==> config.mk <==
export PLATFORM = asap7
export DESIGN_NAME = cursor_btn_sched
export DESIGN_NICKNAME = d
export VERILOG_FILES = /design/src/rtl/cursor_pkg.sv /design/src/rtl/btn_debounce.sv /design/src/rtl/cursor_btn_sched.sv
export SDC_FILE = /design/constraint.sdc
export NUM_CORES = 1
export LEC_CHECK = 0
export ABC_AREA = 1
export CORE_MARGIN = 1.5
export CORE_UTILIZATION = 60
export CORNER = TC
export CTS_BUF_LIST = BUFx8_ASAP7_75t_R
export DETAILED_ROUTE_END_ITERATION = 8
export DONT_BUFFER_PORTS = 1
export HOLD_SLACK_MARGIN = 5.0
export PLACE_DENSITY = 0.78
export REMOVE_ABC_BUFFERS = 1
export SYNTH_ARGS = -nofsm -noshare
export SYNTH_HDL_FRONTEND = slang
export SYNTH_SLANG_ARGS = --single-unit
==> constraint.sdc <==
# times in ps, capacitances in fF
create_clock -name clk -period 1745 [get_ports clk]
set_input_delay 87.25 -clock clk [delete_from_list [all_inputs] [get_ports clk]]
set_output_delay 87.25 -clock clk [all_outputs]
set_load 3 [all_outputs]
==> src/rtl/cursor_pkg.sv <==
// rtl/cursor_pkg.sv - shared types and direction indices for the cursor button scheduler
package cursor_pkg;

    typedef enum logic [1:0] {
        IDLE   = 2'd0,
        DELAY  = 2'd1,
        REPEAT = 2'd2
    } dir_state_t;

    localparam int DIR_R = 0;
    localparam int DIR_L = 1;
    localparam int DIR_U = 2;
    localparam int DIR_D = 3;
    localparam int BTN_C = 4;

    // R/L and U/D occupy adjacent even/odd slots, so flipping bit 0 gives the opposite.
    function automatic int opposite_dir(input int d);
        return d ^ 1;
    endfunction

endpackage

==> src/rtl/btn_debounce.sv <==
// rtl/btn_debounce.sv - two-flop synchroniser plus stable-count debouncer for one button
module btn_debounce #(
    parameter int DEBOUNCE_CYCLES = 1_000_000
) (
    input  logic clk,
    input  logic rst,
    input  logic raw,
    output logic level
);

    localparam int CW = $clog2(DEBOUNCE_CYCLES + 1);

    logic          sync1;
    logic          sync2;
    logic [CW-1:0] cnt;

    always_ff @(posedge clk or posedge rst) begin
        if (rst) begin
            sync1 <= 1'b0;
            sync2 <= 1'b0;
            level <= 1'b0;
            cnt   <= '0;
        end else begin
            sync1 <= raw;
            sync2 <= sync1;
            if (sync2 == level) begin
                cnt <= '0;
            end else if (cnt == CW'(DEBOUNCE_CYCLES - 1)) begin
                // This is the Nth consecutive disagreeing cycle: accept the new level.
                level <= sync2;
                cnt   <= '0;
            end else if (cnt != '1) begin
                cnt <= cnt + CW'(1);
            end
        end
    end

endmodule

==> src/rtl/cursor_btn_sched.sv <==
// rtl/cursor_btn_sched.sv - debounced buttons to single-cycle cursor step strobes with auto-repeat
module cursor_btn_sched
    import cursor_pkg::*;
#(
    parameter int DEBOUNCE_CYCLES = 1_000_000,
    parameter int REPEAT_DELAY    = 50_000_000,
    parameter int REPEAT_PERIOD   = 10_000_000
) (
    input  logic clk,
    input  logic rst,
    input  logic en,
    input  logic btnR_raw,
    input  logic btnL_raw,
    input  logic btnU_raw,
    input  logic btnD_raw,
    input  logic btnC_raw,
    output logic movR,
    output logic movL,
    output logic movU,
    output logic movD,
    output logic fire
);

    localparam int RMAX = (REPEAT_DELAY > REPEAT_PERIOD) ? REPEAT_DELAY : REPEAT_PERIOD;
    localparam int RW   = $clog2(RMAX + 1);

    logic [4:0] raw_vec;
    logic [4:0] lvl;
    logic [3:0] mov;
    logic       c_prev;

    assign raw_vec = {btnC_raw, btnD_raw, btnU_raw, btnL_raw, btnR_raw};

    for (genvar b = 0; b < 5; b++) begin : g_btn
        btn_debounce #(
            .DEBOUNCE_CYCLES(DEBOUNCE_CYCLES)
        ) u_debounce (
            .clk  (clk),
            .rst  (rst),
            .raw  (raw_vec[b]),
            .level(lvl[b])
        );
    end

    for (genvar d = 0; d < 4; d++) begin : g_dir
        localparam int OPP = opposite_dir(d);

        dir_state_t    state;
        dir_state_t    state_nxt;
        logic [RW-1:0] cnt;
        logic [RW-1:0] cnt_nxt;
        logic [RW-1:0] cnt_inc;
        logic          strobe;
        logic          strobe_nxt;
        logic          act;

        // Holding the opposite direction cancels this one outright.
        assign act     = lvl[d] & en & ~lvl[OPP];
        assign cnt_inc = (cnt == '1) ? cnt : cnt + RW'(1);

        always_comb begin
            state_nxt  = state;
            cnt_nxt    = cnt;
            strobe_nxt = 1'b0;
            if (!act) begin
                state_nxt = IDLE;
                cnt_nxt   = '0;
            end else begin
                case (state)
                    IDLE: begin
                        strobe_nxt = 1'b1;
                        state_nxt  = DELAY;
                        cnt_nxt    = '0;
                    end
                    DELAY: begin
                        if (cnt == RW'(REPEAT_DELAY - 1)) begin
                            strobe_nxt = 1'b1;
                            state_nxt  = REPEAT;
                            cnt_nxt    = '0;
                        end else begin
                            cnt_nxt = cnt_inc;
                        end
                    end
                    REPEAT: begin
                        if (cnt == RW'(REPEAT_PERIOD - 1)) begin
                            strobe_nxt = 1'b1;
                            cnt_nxt    = '0;
                        end else begin
                            cnt_nxt = cnt_inc;
                        end
                    end
                    default: begin
                        state_nxt = IDLE;
                        cnt_nxt   = '0;
                    end
                endcase
            end
        end

        always_ff @(posedge clk or posedge rst) begin
            if (rst) begin
                state  <= IDLE;
                cnt    <= '0;
                strobe <= 1'b0;
            end else begin
                state  <= state_nxt;
                cnt    <= cnt_nxt;
                strobe <= strobe_nxt;
            end
        end

        assign mov[d] = strobe;
    end

    // c_prev tracks the level regardless of en, so a C held across re-enable sees no edge.
    always_ff @(posedge clk or posedge rst) begin
        if (rst) begin
            c_prev <= 1'b0;
            fire   <= 1'b0;
        end else begin
            c_prev <= lvl[BTN_C];
            fire   <= en & lvl[BTN_C] & ~c_prev;
        end
    end

    assign movR = mov[DIR_R];
    assign movL = mov[DIR_L];
    assign movU = mov[DIR_U];
    assign movD = mov[DIR_D];

endmodule

==> asap7_excerpts/config.mk <==
# Excerpt of asap7/config.mk
# The design's config.mk overrides what is set with ?=.
export DONT_USE_CELLS          = *x1p*_ASAP7* *xp*_ASAP7*
export DONT_USE_CELLS          += SDF* ICG*
export MIN_ROUTING_LAYER       ?= M2
export MIN_CLK_ROUTING_LAYER   ?= M4
export MAX_ROUTING_LAYER       ?= M7
==> asap7_excerpts/tech.lef <==
# Excerpt of asap7/lef/asap7_tech_1x_201209.lef
LAYER M1
  TYPE ROUTING ;
  DIRECTION VERTICAL ;
  PITCH 0.036 ;
  WIDTH 0.018 ;
END M1
LAYER M2
  TYPE ROUTING ;
  DIRECTION HORIZONTAL ;
  WIDTH 0.018 ;
  PITCH 0.045 0.036 ;
END M2
LAYER M3
  TYPE ROUTING ;
  DIRECTION VERTICAL ;
  PITCH 0.036 ;
  WIDTH 0.018 ;
END M3
LAYER M4
  TYPE ROUTING ;
  DIRECTION HORIZONTAL ;
  PITCH 0.048 ;
  WIDTH 0.024 ;
END M4
LAYER M5
  TYPE ROUTING ;
  DIRECTION VERTICAL ;
  PITCH 0.048 ;
  WIDTH 0.024 ;
END M5
LAYER M6
  TYPE ROUTING ;
  DIRECTION HORIZONTAL ;
  PITCH 0.064 ;
  WIDTH 0.032 ;
END M6
LAYER M7
  TYPE ROUTING ;
  DIRECTION VERTICAL ;
  PITCH 0.064 ;
  WIDTH 0.032 ;
  TYPE ROUTING ;
  DIRECTION VERTICAL ;
END M7
# Excerpt of asap7/lef/asap7sc7p5t_28_R_1x_220121a.lef
SITE asap7sc7p5t
  CLASS CORE ;
  SIZE 0.054 BY 0.270 ;
END asap7sc7p5t
==> asap7_excerpts/setRC.tcl <==
# Excerpt of asap7/setRC.tcl
# kohm/um and fF/um, for estimates until the routed wires are extracted.
set_layer_rc -layer M2 -resistance 4.62311E-02 -capacitance 1.84542E-01
set_layer_rc -layer M3 -resistance 3.63251E-02 -capacitance 1.53955E-01
set_layer_rc -layer M4 -resistance 2.03083E-02 -capacitance 1.89434E-01
set_layer_rc -layer M5 -resistance 1.93005E-02 -capacitance 1.71593E-01
set_layer_rc -layer M6 -resistance 1.18619E-02 -capacitance 1.76146E-01
set_layer_rc -layer M7 -resistance 1.25311E-02 -capacitance 1.47030E-01
set_wire_rc -signal -resistance 3.23151E-02 -capacitance 1.73323E-01
set_wire_rc -clock -resistance 5.13971E-02 -capacitance 1.44549E-01
==> asap7_excerpts/cells.lib <==
/* An excerpt, not the whole library; the values are those that the flow read. Cells: for some kinds
   of gate, the type with the most instances after synthesis of the first run. It also covers part
   of the worst setup path after layout of the first run. Some of that path's arcs have their delay
   table, in full. Where several tables fit an arc's edges, the slowest sets its delay; tables that
   set no delay on this path are left out. Further tables are examples, with their first few index
   points only. Units and nominal conditions, the same in each file, are given once. Other cells,
   attributes and tables are omitted. */
/* asap7/lib/NLDM/asap7sc7p5t_AO_RVT_TT_nldm_211120.lib.gz */
library (asap7sc7p5t_AO_RVT_TT_nldm_211120) {
  delay_model : table_lookup;
  capacitive_load_unit (1,ff);
  leakage_power_unit : "1pW";
  time_unit : "1ps";
  voltage_unit : "1V";
  nom_temperature : 25;
  nom_voltage : 0.7;
  operating_conditions (PVT_0P7V_25C) {
    process : 1;
    temperature : 25;
    voltage : 0.7;
  }
  lu_table_template (delay_template_7x7_x1) {
    variable_1 : input_net_transition;
    variable_2 : total_output_net_capacitance;
  }
  cell (AOI21x1_ASAP7_75t_R) {
    area : 0.11664;
    pin (Y) {
      direction : output;
      function : "(!A1 * !B) + (!A2 * !B)";
      timing () {
        related_pin : "B";
        timing_sense : negative_unate;
        timing_type : combinational;
        when : "(A1 * !A2)";
        cell_rise (delay_template_7x7_x1) {
          index_1 ("5, 10, 20, 40, 80, 160, 320");
          index_2 ("0.36, 0.72, 1.44, 2.88, 5.76, 11.52, 23.04");
          values ( \
            "8.80199, 10.2761, 13.1697, 18.8431, 30.0584, 52.3643, 96.8933", \
            "10.3047, 11.7541, 14.7002, 20.4118, 31.6265, 53.9589, 98.4339", \
            "13.0771, 14.8806, 17.9231, 23.5692, 34.8207, 57.2122, 101.641", \
            "16.8376, 19.17, 23.2923, 30.0869, 41.5055, 63.7484, 108.211", \
            "21.7051, 24.8988, 30.3837, 39.5375, 54.1464, 77.5279, 121.396", \
            "28.1571, 32.4026, 39.7459, 52.1511, 71.3536, 102.296, 149.052", \
            "36.7224, 42.3474, 52.0501, 68.4358, 94.4841, 135.466, 197.9" \
          );
        }
      }
    }
    pin (A1) {
      direction : input;
      capacitance : 1.11252;
    }
    pin (A2) {
      direction : input;
      capacitance : 0.963289;
    }
    pin (B) {
      direction : input;
      capacitance : 1.13437;
    }
  }
}
/* asap7/lib/NLDM/asap7sc7p5t_INVBUF_RVT_TT_nldm_220122.lib.gz */
library (asap7sc7p5t_INVBUF_RVT_TT_nldm_211120) {
  lu_table_template (delay_template_7x7_x1) {
    variable_1 : input_net_transition;
    variable_2 : total_output_net_capacitance;
  }
  cell (INVx1_ASAP7_75t_R) {
    area : 0.04374;
    leakage_power () {
      value : 51.1588;
    }
    pin (Y) {
      direction : output;
      function : "!A";
      timing () {
        related_pin : "A";
        timing_sense : negative_unate;
        timing_type : combinational;
        cell_rise (delay_template_7x7_x1) {
          index_1 ("5, 10, 20, 40, 80, 160, 320");
          index_2 ("0.72, 1.44, 2.88, 5.76, 11.52, 23.04, 46.08");
          values ( \
            "6.90715, 9.84125, 15.5755, 26.9756, 49.6911, 95.0852, 185.841", \
            "8.69936, 11.6159, 17.3129, 28.738, 51.4415, 96.774, 187.526", \
            "11.5932, 15.2686, 21.1646, 32.4575, 55.0418, 100.506, 191.151", \
            "15.6899, 20.6986, 28.2361, 39.9619, 62.513, 107.798, 198.791", \
            "21.0838, 28.1233, 38.7407, 54.3196, 77.9532, 123.03, 213.516", \
            "28.5652, 38.3047, 53.061, 74.7708, 106.1, 154.007, 243.749", \
            "38.8422, 52.0426, 72.259, 102.852, 146.785, 210.057, 305.864" \
          );
        }
      }
    }
    pin (A) {
      direction : input;
      capacitance : 0.619928;
    }
  }
}
/* asap7/lib/NLDM/asap7sc7p5t_OA_RVT_TT_nldm_211120.lib.gz */
library (asap7sc7p5t_OA_RVT_TT_nldm_211120) {
  lu_table_template (delay_template_7x7_x1) {
    variable_1 : input_net_transition;
    variable_2 : total_output_net_capacitance;
  }
  cell (OAI21x1_ASAP7_75t_R) {
    area : 0.11664;
    pin (Y) {
      direction : output;
      function : "(!A1 * !A2) + (!B)";
      timing () {
        related_pin : "B";
        timing_sense : negative_unate;
        timing_type : combinational;
        when : "(!A1 * A2)";
        cell_fall (delay_template_7x7_x1) {
          index_1 ("5, 10, 20, 40, 80, 160, 320");
          index_2 ("0.72, 1.44, 2.88, 5.76, 11.52, 23.04, 46.08");
          values ( \
            "8.22744, 10.3949, 14.5718, 22.8155, 39.2879, 71.8663, 137.19", \
            "9.81541, 11.8825, 16.1018, 24.424, 40.7615, 73.4679, 138.733", \
            "12.418, 15.0063, 19.373, 27.5656, 44.0847, 76.5652, 142.019", \
            "15.9785, 19.4435, 25.0625, 34.3845, 50.7779, 83.1818, 148.368", \
            "20.6534, 25.3402, 32.9824, 45.1841, 64.108, 96.8758, 162.109", \
            "26.772, 32.9743, 43.1117, 59.5788, 85.2036, 123.983, 189.428", \
            "34.6669, 42.8067, 56.4126, 78.2367, 112.787, 164.733, 242.815" \
          );
        }
      }
    }
    pin (A1) {
      direction : input;
      capacitance : 1.1124;
    }
    pin (A2) {
      direction : input;
      capacitance : 0.952497;
    }
    pin (B) {
      direction : input;
      capacitance : 1.25069;
    }
  }
}
/* asap7/lib/NLDM/asap7sc7p5t_SEQ_RVT_TT_nldm_220123.lib */
library (asap7sc7p5t_SEQ_RVT_TT_nldm_220123) {
  power_lut_template (passive_power_template_7x1) {
    variable_1 : input_transition_time;
  }
  cell (DFFASRHQNx1_ASAP7_75t_R) {
    area : 0.37908;
    leakage_power () {
      value : 288.555;
    }
    pin (QN) {
      direction : output;
      function : "IQN";
    }
    pin (CLK) {
      direction : input;
      capacitance : 0.462899;
      internal_power () {
        when : "(!D * !RESETN * !SETN * !QN)";
        rise_power (passive_power_template_7x1) {
          index_1 ("5, 10");
          values ( \
            "0.267014, 0.264108" \
          );
        }
      }
    }
    pin (D) {
      direction : input;
      capacitance : 0.561679;
    }
    pin (RESETN) {
      direction : input;
      capacitance : 0.73979;
    }
    pin (SETN) {
      direction : input;
      capacitance : 1.07945;
    }
    ff (IQN,IQNN) {
      clear : "!SETN";
      clocked_on : "CLK";
      next_state : "!D";
      preset : "!RESETN";
    }
  }
}
/* asap7/lib/NLDM/asap7sc7p5t_SIMPLE_RVT_TT_nldm_211120.lib.gz */
library (asap7sc7p5t_SIMPLE_RVT_TT_nldm_211120) {
  cell (NAND2x1_ASAP7_75t_R) {
    area : 0.08748;
    leakage_power () {
      value : 91.2355;
    }
    pin (Y) {
      direction : output;
      function : "(!A) + (!B)";
    }
    pin (A) {
      direction : input;
      capacitance : 0.990183;
    }
    pin (B) {
      direction : input;
      capacitance : 0.990331;
    }
  }
  cell (NOR2x1_ASAP7_75t_R) {
    area : 0.08748;
    leakage_power () {
      value : 82.0628;
    }
    pin (Y) {
      direction : output;
      function : "(!A * !B)";
    }
    pin (A) {
      direction : input;
      capacitance : 1.00136;
    }
    pin (B) {
      direction : input;
      capacitance : 1.01718;
    }
  }
}
; Yosys cells after proc, flatten, opt, wreduce, memory -nomap -nowiden
; Index checks and enable logic that the tools add are counted.
[classes]
add_sub_neg = 9
eq_ne = 43
n_mux = 63
bitwise = 20
reduce_logical = 18
[op_table]
columns = operator, n
row1 = 26-bit 2-to-1 mux, 16
row2 = 20-bit 2-to-1 mux, 15
row3 = 26-bit equality test (second input constant), 8
row4 = 26-bit case mux with 2 select lines, 4
row5 = 26-bit by 1-bit adder with 26-bit output (second input constant), 4
row6 = 26-bit by 24-bit equality test with 1-bit output (second input constant), 4
row7 = 20-bit by 1-bit adder with 20-bit output (second input constant), 5
row8 = 20-bit equality test (second input constant), 5
row9 = 20-bit inequality test (second input constant), 5
row10 = 2-bit case mux with 3 select lines, 4
row11 = 2-bit AND reduction, 9
row12 = 2-bit 2-to-1 mux, 8
row13 = 3-bit nonzero test, 5
row14 = 1-bit 2-to-1 mux, 12
row15 = 3-bit inequality test (second input constant), 4
row16 = 1-bit case mux with 3 select lines, 4
row17 = 1-bit AND, 10
row18 = 1-bit NOT, 10
row19 = 2-bit by 1-bit equality test with 1-bit output (second input constant), 4
row20 = 2-bit equality test (second input constant), 4
row21 = 2-bit logical NOT, 4
row22 = 2-bit inequality test (second input constant), 4
row23 = 1-bit equality test, 5
[word_totals]
ff_bits = 233
input_bits = 8
output_inout_bits = 5
wordCells = 187

; Logic depth before layout (Yosys ltp)
; Gate-level depths: netlist of the first run.
[logic_depth]
word_depth = 5
ltp_mapped = 11
mapped_depth_nobuf = 10

; Hierarchy
; From an unflattened synthesis of the first run, not the netlist that was laid out.
[unflattened]
cells_unflattened = 1610
area_unflattened_um2 = 228.848
[modules_own_cells]
columns = mod, instances, cells_per_inst, area_per_inst_um2, seq_area_each_um2
row1 = cursor_btn_sched, 1, 855, 118.477, 44.731
row2 = btn_debounce, 5, 151, 22.074, 8.719

; Worst setup path after synthesis of the first run
; OpenSTA, ideal clock, no wires.
[synth_path]
kind = register to register
from = register g_dir[3].cnt[21]
to = register g_dir[3].cnt[14]
setup_ps = 28.5
t_arrival_ps = 303.1
required_ps = 1716.5
slack_ps = 1413.4
path_stages_with_launch = 10
path_buffers = 0
synth_period_minus_slack_ps = 331.6
cell_sequence = DFFASRHQNx1 -> NOR2x1 -> NAND2x1 -> NOR2x1 -> NAND2x1 -> NOR2x2 -> NOR2x1 -> AND2x2 -> NAND2x1 -> AOI21x1
[synth_between]
elab_chain_cells = 5
elab_cells_between_ends = 8
classes_between = 3 x eq/ne / 5 x mux
[synth_rtl]
columns = item, line
row1 = from (decl), cursor_btn_sched.sv:50  ; logic [RW-1:0] cnt;
row2 = from (signal assigned), cursor_btn_sched.sv:107  ; cnt <= cnt_nxt;
row3 = 26-bit equality test, cursor_btn_sched.sv:59  ; assign cnt_inc = (cnt == '1) ? cnt : cnt + RW'(1);
row4 = 26-bit 2-to-1 mux, cursor_btn_sched.sv:59
row5 = "26-bit 2-to-1 mux, on equally long branches", "cursor_btn_sched.sv:85, cursor_btn_sched.sv:76"
row6 = 26-bit case mux with 2 select lines *, cursor_btn_sched.sv:69  ; case (state)
row7 = 26-bit 2-to-1 mux *, cursor_btn_sched.sv:65  ; if (!act) begin
row8 = named net g_dir[3].cnt_nxt[14], cursor_btn_sched.sv:51  ; logic [RW-1:0] cnt_nxt;
; Mark *: on every way through the listed nets, which the timed path passes. The rest lies on a longest branch.
; A chain may end at the register's enable or synchronous reset.

; Worst setup path after layout of the first run
[layout_path]
from = register g_btn[3].u_debounce.level
to = register g_dir[2].cnt[19]
[layout_between]
elab_chain_cells = 3
[layout_rtl]
columns = item, line
row1 = from (decl), btn_debounce.sv:8  ; output logic level
row2 = from (signal assigned), btn_debounce.sv:30  ; level <= sync2;
row3 = 1-bit NOT, cursor_btn_sched.sv:58  ; assign act = lvl[d] & en & ~lvl[OPP];
row4 = 1-bit AND, cursor_btn_sched.sv:58
row5 = 26-bit 2-to-1 mux, cursor_btn_sched.sv:65
row6 = named net g_dir[2].cnt_nxt[19], cursor_btn_sched.sv:51
row7 = to (signal assigned), cursor_btn_sched.sv:107
row8 = to (decl), cursor_btn_sched.sv:50
; The timed path passes the listed nets, and every way through them passes these cells.

; The excerpt's cells in the synthesized netlist of the first run
[synth_cell_usage]
columns = lib_cell, n, area_um2
row1 = NOR2x1, 251, 21.957
row2 = DFFASRHQNx1, 233, 88.326
row3 = INVx1, 216, 9.448
row4 = NAND2x1, 213, 18.633
row5 = OAI21x1, 103, 12.014
row6 = AOI21x1, 60, 6.998
row7 = types not in the excerpt (28), 471, 55.462
row8 = total, 1547, 212.839

; Worst setup path after layout of the first run, arc by arc
; Loads are pin plus wire capacitance. Wire resistance can move a delay away from a plain table lookup.
[layout_path_start]
kind = register to register
launch_clock_arrival_ps = 85.0
[layout_path_arcs]
columns = lib_cell, pins, edges, input_wire_delay_ps, input_slew_ps, load_cap_fF, cell_delay_ps
row1 = DFFASRHQNx1, CLK -> QN, rise -> rise, 0.0, 14.9, 3.30, 70.3
row2 = INVx1, A -> Y, rise -> fall, 0.3, 43.7, 1.45, 18.3
row3 = OR3x1, A -> Y, fall -> fall, 0.1, 20.3, 3.36, 40.6
row4 = NOR2x1, B -> Y, fall -> rise, 0.7, 31.0, 1.97, 20.7
row5 = NAND2x1, B -> Y, rise -> fall, 0.2, 26.6, 3.28, 20.6
row6 = INVx1, A -> Y, fall -> rise, 0.3, 27.2, 1.32, 16.5
row7 = OAI21x1, B -> Y, rise -> fall, 0.1, 18.8, 1.29, 14.1
row8 = NAND2x1, B -> Y, fall -> rise, 0.2, 18.9, 13.96, 64.2
row9 = INVx1, A -> Y, rise -> fall, 2.6, 137.0, 15.35, 97.6
row10 = AOI21x1, B -> Y, fall -> rise, 2.3, 132.7, 0.61, 28.6
[layout_capture]
t_arrival_ps = 483.2
required_ps = 1803.2
slack_ps = 1320.0

==> results of run 1 <==
[area by class of cell]
class | instances | share of cell area
tie cells | 233 | 0.04351
repair buffers | 14 | 0.006473
well taps | 138 | 0.01718
clock buffers | 40 | 0.02988
inverters | 222 | 0.04201
flip-flops and latches | 233 | 0.3771
multi-input cells | 1070 | 0.4815
clock inverters | 10 | 0.002365
[metal layers]
| layer | vias to the layer above | share of wire |
|---|---|---|
| M4 | 54 | 0.060 |
| M6 | 0 | 0 |
| M2 | 7303 | 0.40 |
| M5 | 0 | 0.019 |
| M3 | 402 | 0.52 |
| M1 | 5136 | - |
| M7 | - | 0 |
[power by group]
| part | internal (uW) | total, uW | leakage [uW] | switching [uW] |
|---|---|---|---|---|
| clock network | 78.4 | 135 | 0.0100 | 56.1 |
| logic | 2.96 | 13.1 | 0.117 | 10.0 |
| registers | 89.3 | 90.6 | 0.0332 | 1.27 |
[synthesized netlist by cell type]
library cell / instances / area [um2]
XOR2x2: 79 / 12.67
BUFx4f: 1 / 0.1166
NAND2x1: 213 / 18.63
DFFASRHQNx1: 233 / 88.33
TIEHIx1: 1 / 0.04374
AND4x2: 1 / 0.1166
OAI22x1: 1 / 0.1458
XNOR2x2: 19 / 3.047
NAND2x2: 10 / 1.458
AO21x1: 51 / 4.461
OR4x1: 8 / 0.8165
INVx1: 216 / 9.448
OA211x2: 1 / 0.1166
AOI21x1: 60 / 6.998
NAND3x2: 3 / 0.8748
OR2x2: 11 / 0.9623
AOI211x1: 8 / 1.400
AND5x1: 1 / 0.1166
AND4x1: 15 / 1.531
NOR3x1: 13 / 2.085
BUFx3: 3 / 0.2624
NAND3x1: 40 / 6.415
NOR2x1: 251 / 21.96
BUFx2: 15 / 1.094
NOR2x2: 13 / 1.895
AO22x1: 1 / 0.1312
INVx2: 6 / 0.3499
OA21x2: 17 / 1.735
BUFx6f: 1 / 0.1458
OR3x1: 25 / 2.187
OAI21x1: 103 / 12.01
AND3x1: 61 / 5.336
AND2x2: 65 / 5.686
BUFx12f: 1 / 0.2624
[cells by family after synthesis]
logic type                share of synthesized area
buffers and inverters                       0.05487
xor gates and xnor gates                    0.07385
other                                     0.0002055
AOI/OAI and AO/OA                            0.1269
and+or+nand+nor                              0.3292
DFF                                          0.4150
[through the flow]
stage                     power, uW  worst slack [ps]  cell area [um2]  instances  hold slack (ps)
final                         238.3              1320            234.2       1960            18.44
after global routing          246.9              1297            234.2       1960            11.78
after CTS                     239.7              1314            233.7       1958            13.07
after detailed placement      105.0              1320            225.4       1897            47.64
after global placement        104.9              1328            225.4       1897            48.10
after floorplan               103.7              1016            221.1       1758            46.63
[worst paths after layout]
check,endpoint,cells after the start
max reg2reg,g_dir[2].cnt[19],9
max,g_dir[2].cnt[19],9
max in group asynchronous,g_dir[2].cnt[10],4
min in group asynchronous,g_btn[0].u_debounce.cnt[14],2
min,fire,2
min reg2reg,g_btn[4].u_debounce.sync2,1
[timing repair]
item,in CTS,in global routing
hold buffers,11,1
endpoints found under the hold margin,6,1
resized for setup,0,0
[state kept, by name (all words and copies together), names as in the netlist]
| signal | cells |
|---|---|
| fire | 1 |
| g_btn.u_debounce.sync1 | 5 |
| movL | 1 |
| g_btn.u_debounce.cnt | 100 |
| c_prev | 1 |
| g_btn.u_debounce.sync2 | 5 |
| movU | 1 |
| g_dir.cnt | 104 |
| movR | 1 |
| g_dir.state | 8 |
| g_btn.u_debounce.level | 5 |
| movD | 1 |
==> metrics.md, run 1 <==
| Metric | Value |
|---|---|
| Post-route ant nets | 0 |
| CP peak stage delay | 98 ps |
| RePlAce Congestion | 0.5500 |
| Row count | 69 |
| Critical Path AT | 483 ps |
| Drt pass-1 iters | 4 |
| TritonCTS Buffers | 29 |
| Vias per cell | 6.579 |
| Register area | 88.33 um2 |
| Min-delay src | en |
| Tmin final | 425.1 ps |
| GR peak layer | M2 |
| Clk sink count | 233 |
| Vias in the first global route | 12390 |
| Largest net degree at the start of global routing | 155 |
| Synth warn | 1 |
| Worst EP required | 1803 ps |
| Global Route M2 Usage | 0.1916 |
| Mapped Cells | 1547 |
| Max-cap violations | 0 |
| WL M4 | 191 um |
| CTS root buffer | BUFx8 |
| Die Ht | 21.83 um |
| IO Count | 13 |
| Worst path cell trace | INVx1 > OR3x1 > NOR2x1 > NAND2x1 > INVx1 > OAI21x1 > NAND2x1 > INVx1 > AOI21x1 |
| Reg2reg start | g_btn[3].u_debounce.level |
| Buf/Inv on CP | 3 |
| Final setup fails | 0 |
| TNS Setup | 0 ps |
| Most frequent cells in the layout | NOR2x1, DFFASRHQNx1, TIEHIx1, INVx1, NAND2x1 |
| Clock Skew | 6.060 ps |
| Status | complete, no violations |
| Iter 0 DRT Violations | 262 |
| Post-CTS Setup Bufs | 0 |
| Critical-path top delay cell | INVx1 |
| Total leakage power | 0.1601 uW |
| Most frequent CP cell | INVx1 |
| Hold Crit Class | primary input to register |
| GRT Total Usage | 0.08087 |
| Total grt overflow | 0 |
| Worst-margin pin slew | 197.0 ps |
| Seq/Total Area, Yosys | 0.4150 |
| Max-slew violations | 0 |
| Fillcell total | 1832 |
| Detailed placement HPWL | 2287 um |
| Synth Cell Area | 212.8 um2 |
| Nets | 1811 |
| Kind of critical path | register to register |
| Global Route M3 Usage | 0.1733 |
| M2 WL | 1263 um |
| Clock tree buffer depth | 3 |
| Peak Freq | 2.353 GHz |
| Crit start category | register |
| Fraction of layout cells with a size suffix above 1 | 0.1564 |
| Routed WL | 3162 um |
| Hold Vio Cnt, Final | 0 |
| Final Util | 0.6691 |
| H-tree levels | 1 |
| Port Buffers | 0 |
| Drc violations | 0 |
| Final period util | 0.2436 |
| Seq cells post-synth | 233 |
| Clock-pin slew on the worst setup and hold paths | 15 ps |
| WL per Instance | 1.613 um |
| Core box area | 350.1 um2 |
| Die ar. | 476.7 um2 |
| Starting Density | 0.6079 |
| Max_slew headroom | 0.3843 |
| CP Max Fanout | 13 |
| Synth unique cells | 34 |
| PwrDens | 1017 nW/um2 |
| Multi-input logic area | 112.8 um2 |
| Post-Syn Area per Cell | 0.1376 um2 |
| Setup crit start | g_btn[3].u_debounce.level |
| Reg-to-reg slack, setup | 1320 ps |
| TritonCTS clock tree | built |
| DR WL M3 | 1645 um |
| RSZ-0062 raised after global routing | no |
| Clock Latency Late Sink | 86 ps |
| Cell family with most CP delay | simple AND/OR/NAND/NOR gates |
| First-pass GRT wire length | 5450 um |
| Crit end category | register |
| Die width | 21.83 um |
| Ant diodes | 0 |
| M4 Usage GRT | 0.01248 |
| Peak VDD IR | 0.5692 mV |
| Number of vias in the routed layout | 12900 |
| Area Overhead vs Synth | 10.06% |
| Commonest non-fill, non-tap cell in the layout | NOR2x1 |
Note: power is estimated with default switching activity, not from simulation.
==> run 2: changes to the inputs <==
CORE_UTILIZATION = 59   (was 60)
PLACE_DENSITY = 0.8   (was 0.78)
clock period = 370 ps   (was 1745 ps; I/O delays follow)
==> run 2 against run 1 <==
First-iteration DRC count fell by 7.3%; global-route usage rose by 0.30 points; critical endpoint is now g_dir[3].cnt[14]; hold slack got worse by 14 ps; register-to-register slack got worse by 1300 ps; clock skew rose by 0.75 ps; clock power rose to 4.3 times the previous value; core utilization rose by 0.45 points; final area rose by 1.5%; fmax rose by 22%; sequential cell count did not move; clock-buffer cell count fell by 6.
==> metrics.md, run 2 (synthesis gave the netlist of run 1 again) <==
| Metric | Value |
|---|---|
| Status | complete, no violations |
| Drt pass-1 iters | 4 (unchanged) |
| IO Count | 13 (unchanged) |
| Area Overhead vs Synth | 11.75% |
| PwrDens | 4539 nW/um2 (+350%) |
| Vias in the first global route | 12540 (+1.2%) |
| Hold Vio Cnt, Final | 0 (unchanged) |
| Crit end category | register |
| Fraction of layout cells with a size suffix above 1 | 0.1779 (+0.02152) |
| Iter 0 DRT Violations | 243 (-7.3%) |
| Most frequent cells in the layout | NOR2x1, DFFASRHQNx1, TIEHIx1, INVx1, NAND2x1 |
| TritonCTS Buffers | 29 (unchanged) |
| Tmin final | 349.1 ps (-76.00 ps) |
| Clock Latency Late Sink | 85 ps (about the same) |
| Post-route ant nets | 0 (unchanged) |
| Top reg by flops | g_dir.cnt |
| Critical Path AT | 413 ps (-70 ps) |
| Total grt overflow | 0 (unchanged) |
| Clock Skew | 6.811 ps (+0.7514 ps) |
| Hold Crit Class | primary input to async pin |
| Number of vias in the routed layout | 13180 (+2.2%) |
| Nets | 1866 (+3.0%) |
| Final worst slack | 20.95 ps (-1299 ps) |
| Worst EP required | 434 ps (-1369 ps) |
| Reg-to-reg slack, setup | 21 ps (-1299 ps) |
| Routed WL | 3287 um (+4.0%) |
| Commonest non-fill, non-tap cell in the layout | NOR2x1 |
| Largest regs | g_dir.cnt x104, g_btn.u_debounce.cnt x100, g_dir.state x8 |
| Peak Freq | 2.865 GHz (+22%) |
| GRT Total Usage | 0.08382 (+0.002955) |
| Die Ht | 21.99 um (+0.73%) |
| Total leakage power | 0.1660 uW (+3.7%) |
| Power after layout | 1080 uW (+350%) |
| WL per Instance | 1.631 um (+1.1%) |
| Largest net degree at the start of global routing | 63 (-59%) |
| Pre-CTS setup slack | 22.56 ps (-1298 ps) |
| CTS root buffer | BUFx8 |
| Worst-margin pin slew | 134.2 ps (-62.88 ps) |
| RSZ-0062 raised after global routing | no |
| Max-slew violations | 0 (unchanged) |
| Detailed placement HPWL | 2391 um (+4.6%) |
| Clock tree buffer depth | 3 (unchanged) |
| Max-cap violations | 0 (unchanged) |
| Starting Density | 0.6028 (-0.005196) |
| Peak VDD IR | 2.670 mV (+370%) |
| Die ar. | 483.7 um2 (+1.5%) |
| Final period util | 0.9434 (+0.6998) |
| Final setup fails | 0 (unchanged) |
| Core box area | 353.1 um2 (+0.86%) |
| Max_slew headroom | 0.5808 (+0.1965) |
| First-pass GRT wire length | 5635 um (+3.4%) |
| RePlAce Congestion | 0.5757 (+4.7%) |
| Crit start category | register |
| Die width | 21.99 um (+0.73%) |
| Ant diodes | 0 (unchanged) |
| Kind of critical path | register to register |
| CP Max Fanout | 9 (-4) |
| Vias per cell | 6.541 (-0.58%) |
| Clock-pin slew on the worst setup and hold paths | 16 ps (about the same) |
| Max reg flops | 104 (unchanged) |
| Drc violations | 0 (unchanged) |
| TritonCTS clock tree | built |
| H-tree levels | 1 (unchanged) |
| Port Buffers | 0 (unchanged) |
| Row count | 69 (unchanged) |
| Clk sink count | 233 (unchanged) |
==> run 2: cell count changes in the layout (fill, tap and decap cells not counted), moves of 3 or more <==
cell    delta
BUFx2     +27
BUFx3     +23
BUFx6f     +6
INVx1      +6
BUFx8      -5
INVx3      -3
==> run 2: path summary, 6_finish.rpt <==
kind	start	endpoint	depth (start not counted)
max reg2reg	g_dir[3].cnt[18]	g_dir[3].cnt[14]	9
max in group asynchronous	rst	g_btn[3].u_debounce.cnt[13]	5
max	g_dir[3].cnt[18]	g_dir[3].cnt[14]	9
min in group clk	btnR_raw	g_btn[0].u_debounce.sync1	6
min reg2reg	g_btn[3].u_debounce.sync1	g_btn[3].u_debounce.sync2	1
min	rst	g_btn[0].u_debounce.cnt[12]	5
==> run 2: routing by layer <==
layer	vias to the layer above	wire length, um	part of all wire	GRT usage
M1	5247	-	-	-
M2	7364	1272	0.39	0.1997
M3	507	1680	0.51	0.1780
M4	62	260	0.079	0.01561
M5	0	73	0.022	0.01436
M6	0	0	0	0
M7	-	0	0	0
==> run 2: cell type report <==
| cell class | instances | area [um2] |
|---|---|---|
| fill | 1819 | 115.3 |
| inverter | 222 | 9.842 |
| sequential | 233 | 88.33 |
| tap | 138 | 4.024 |
| tie | 233 | 10.19 |
| multi-input combinational | 1070 | 112.8 |
| clock inverter | 16 | 0.8311 |
| timing repair buffer | 69 | 5.905 |
| clock buffer | 34 | 5.949 |
==> run 2: what timing repair did <==
item / CTS / global route
endpoints found under the hold margin: 82 / 0
hold buffers: 40 / 0
setup buffers: 0 / 0
==> run 2: report_power, final <==
part	internal (uW)	switching (uW)
clock	319	266
sequential	421	5.93
combinational	18.1	49.5
==> run 2: critical path, cell delays in order (launching register included) <==
cell and delay [ps]:
DFFASRHQNx1 73, NOR2x1 33, NAND2x1 32, NOR2x1 17
NAND2x1 42, NOR2x2 42, NOR2x1 30, AND2x2 31
NAND2x1 11, AOI21x1 13
==> run 2: metrics by stage <==
step | cells | hold WS (ps) | area [um2] | setup TNS [ps] | util
floorplan | 1758 | 8.124 | 221.1 | -67545 | -
global placement | 1925 | 8.181 | 228.1 | 0 | 0.6459
detailed placement | 1925 | 8.185 | 228.1 | 0 | 0.6459
CTS | 2015 | 8.498 | 237.9 | 0 | 0.6736
global route | 2015 | 5.130 | 237.9 | 0 | 0.6736
finish | 2015 | 4.562 | 237.9 | 0 | 0.6736
==> run 3: changes to the inputs <==
CELL_PAD_IN_SITES_DETAIL_PLACEMENT = 1   (was unset)
CELL_PAD_IN_SITES_GLOBAL_PLACEMENT = 1   (was unset)
CORE_UTILIZATION = 49   (was 59)
PLACE_DENSITY = unset   (was 0.8)
PLACE_DENSITY_LB_ADDON = 0.1   (was unset)
SYNTH_HIERARCHICAL = 1   (was unset)
SYNTH_MINIMUM_KEEP_SIZE = 0   (was unset)
==> run 3 against run 2 <==
Wire length up 16%; setup slack better by 9.0 ps; critical path depth down 1; highest routed layer unchanged; critical endpoint is now g_dir[3].cnt[25].
==> metrics.md, run 3 <==
| Metric | Value |
|---|---|
| Status | complete, no violations |
| Largest net degree at the start of global routing | 50 (-21%) |
| Number of vias in the routed layout | 13390 (+1.6%) |
| Area Overhead vs Synth | 10.12% |
| Port Buffers | 0 (unchanged) |
| Clock Skew | 6.634 ps (-0.1779 ps) |
| Iter 0 DRT Violations | 245 (+0.82%) |
| RePlAce Congestion | 0.5561 (-3.4%) |
| Clock Latency Late Sink | 86 ps (about the same) |
| Kind of critical path | register to register |
| Leading post-synthesis cells by instance count | DFFASRHQNx1, INVx1, NOR2x1 |
| Detailed placement HPWL | 2844 um (+19%) |
| Worst R2R Path Depth | 8 (-1) |
| GRT Total Usage | 0.07589 (-0.007937) |
| Die width | 24.61 um (+12%) |
| Total grt overflow | 0 (unchanged) |
| Hold Crit Class | primary input to register |
| Critical Path AT | 402 ps (-11 ps) |
| Seq cells post-synth | 233 (unchanged) |
| CTS root buffer | BUFx8 |
| Row count | 79 (+14%) |
| WL M4 | 141 um (-46%) |
| Peak VDD IR | 2.982 mV (+12%) |
| Total leakage power | 0.1730 uW (+4.2%) |
| H-tree levels | 1 (unchanged) |
| Clock-pin slew on the worst setup and hold paths | 15 ps (about the same) |
| Post-synthesis xor/xnor area fraction | 0.08932 (+0.01548) |
| M2 WL | 1618 um (+27%) |
| Pre-CTS setup slack | 39.86 ps (+17.30 ps) |
| Hold buffer count at cts | 38 (-5.0%) |
| Max_slew headroom | 0.3689 (-0.2119) |
| Post-CTS Setup Bufs | 0 (unchanged) |
| TritonCTS Buffers | 30 (+3.4%) |
| Cell taking the most area after synthesis | DFFASRHQNx1 |
| Core box area | 459.6 um2 (+30%) |
| Post-route ant nets | 0 (unchanged) |
| Worst EP required | 432 ps (-2 ps) |
| Die ar. | 605.7 um2 (+25%) |
| Max-slew violations | 0 (unchanged) |
| Crit start category | register |
| Die Ht | 24.61 um (+12%) |
| Post-synthesis compound-gate area fraction | 0.1196 (-0.007218) |
| Final period util | 0.9191 (-0.02426) |
| Routed WL | 3813 um (+16%) |
| Asr flop ratio synth | 1.000 (unchanged) |
| Clock tree buffer depth | 3 (unchanged) |
| Crit end category | register |
| Largest family of logic cells by synthesized area | simple AND/OR/NAND/NOR gates |
| RSZ-0062 raised after global routing | no |
| Yosys top cell area share | 0.3860 (-0.02903) |
| First-pass GRT wire length | 6350 um (+13%) |
| Vias per cell | 6.427 (-1.7%) |
| Worst-margin pin slew | 201.9 ps (+67.80 ps) |
| Synth Cell Area | 228.8 um2 (+7.5%) |
| Hold Path Cell Cnt | 5 |
| Post-cts resize count | 0 |
| Clk sink count | 233 (unchanged) |
| Nets | 1910 (+2.4%) |
| Commonest non-fill, non-tap cell in the layout | INVx1 |
| PwrDens | 4423 nW/um2 (-2.6%) |
| Synth warn | 37 (+36) |
| Drt pass-1 iters | 3 (-1) |
| Post-Syn Area per Cell | 0.1421 um2 (+3.3%) |
| Max reg flops | 104 (unchanged) |
| Ant diodes | 0 (unchanged) |
| Fraction of layout cells with a size suffix above 1 | 0.2124 (+0.03441) |
| Most frequent cells in the layout | INVx1, DFFASRHQNx1, TIEHIx1, NOR2x1, NAND2x1 |
| Starting Density | 0.4980 (-0.1048) |
| Drc violations | 0 (unchanged) |
| Dominant synthesized flop cell | DFFASRHQNx1 |
| DR WL M3 | 1975 um (+18%) |
| Max-cap violations | 0 (unchanged) |
| Worst hold slack | 6.498 ps (+1.936 ps) |
| Peak Freq | 2.941 GHz (+2.6%) |
| IO Count | 13 (unchanged) |
| Mapped Cells | 1610 (+4.1%) |
| Synth unique cells | 39 (+15%) |
| CP Max Fanout | 24 (+15) |
| Largest regs | g_dir.cnt x104, g_btn.u_debounce/cnt x100, g_dir.state x8 |
| Post-synthesis simple-gate area fraction | 0.3420 (+0.01277) |
| WL per Instance | 1.830 um (+12%) |
| Hold Vio Cnt, Final | 0 (unchanged) |
| Seq/Total Area, Yosys | 0.3860 (-0.02903) |
| TritonCTS clock tree | built |
| Tmin final | 340.1 ps (-8.977 ps) |
| Synth area leaders | DFFASRHQNx1, NOR2x1, NAND2x1 |
| Most frequent cell after synthesis | DFFASRHQNx1 |
| Vias in the first global route | 13310 (+6.1%) |
| Final setup fails | 0 (unchanged) |
| Adder-cell area share of the yosys netlist | 0 (unchanged) |
| Fillcell total | 3192 (+75%) |
| Final worst slack | 29.92 ps (+8.977 ps) |
| Top reg by flops | g_dir.cnt |
run 3: path summary, 6_finish.rpt:
path                                      startpoint                          end  slack [ps]
max                                 g_dir[3].cnt[12]             g_dir[3].cnt[25]          30
min                                               en            g_dir[2].state[0]           6
min in group asynchronous                        rst  g_btn[3].u_debounce/cnt[18]          11
min reg2reg                g_btn[3].u_debounce/sync1    g_btn[3].u_debounce/sync2          46
max reg2reg                         g_dir[3].cnt[12]             g_dir[3].cnt[25]          30
max in group asynchronous                        rst            g_dir[3].state[0]         269
run 3: area by class of cell:
cell class	instances	area, um2	area share
well taps	158	4.607	0.01828
multi-input cells	1108	126.1	0.5003
inverters	234	10.41	0.04131
repair buffers	62	5.045	0.02002
clock inverters	20	1.035	0.004108
flip-flops and latches	233	88.33	0.3505
tie cells	233	10.19	0.04044
clock buffers	36	6.299	0.02499
run 3: power by group:
part	switching [uW]	internal, uW
registers	7.45	422
logic	50.6	17.3
clock network	279	339
run 3: worst max-delay path: stages (launching register included):
cell	delay, ps
DFFASRHQNx1	74
NOR2x1	29
NAND2x2	23
NOR2x1	23
NAND3x1	23
OAI21x1	18
OAI21x1	29
NAND2x2	51
AOI21x1	28
run 3: kinds of logic (layout without fill, tap and decap cells):
group / after synthesis / after routing
xor gates and xnor gates: 127 / 127
buffers and inverters: 263 / 352
AOI/OAI and AO/OA: 241 / 241
other: 6 / 233
and+or+nand+nor: 740 / 740
DFF: 233 / 233
run 3: metal layers:
layer	up-vias	part of all wire	track usage
M1	5356	-	-
M2	7721	0.42	0.1802
M3	262	0.52	0.1642
M4	54	0.037	0.01227
M5	0	0.020	0.01150
M6	0	0	0
M7	-	0	0
run 3: per-stage QoR:
step           std cells  power, uW    util  area [um2]  setup TNS (ps)
4_1_cts             2084       1128  0.5483       252.0               0
2_1_floorplan       1808      490.7       -       235.0          -572.2
6_report            2084       1115  0.5483       252.0               0
3_5_place_dp        1990      499.6  0.5263       241.9               0
5_1_grt             2084       1159  0.5483       252.0               0
3_3_place_gp        1990      499.3  0.5263       241.9               0
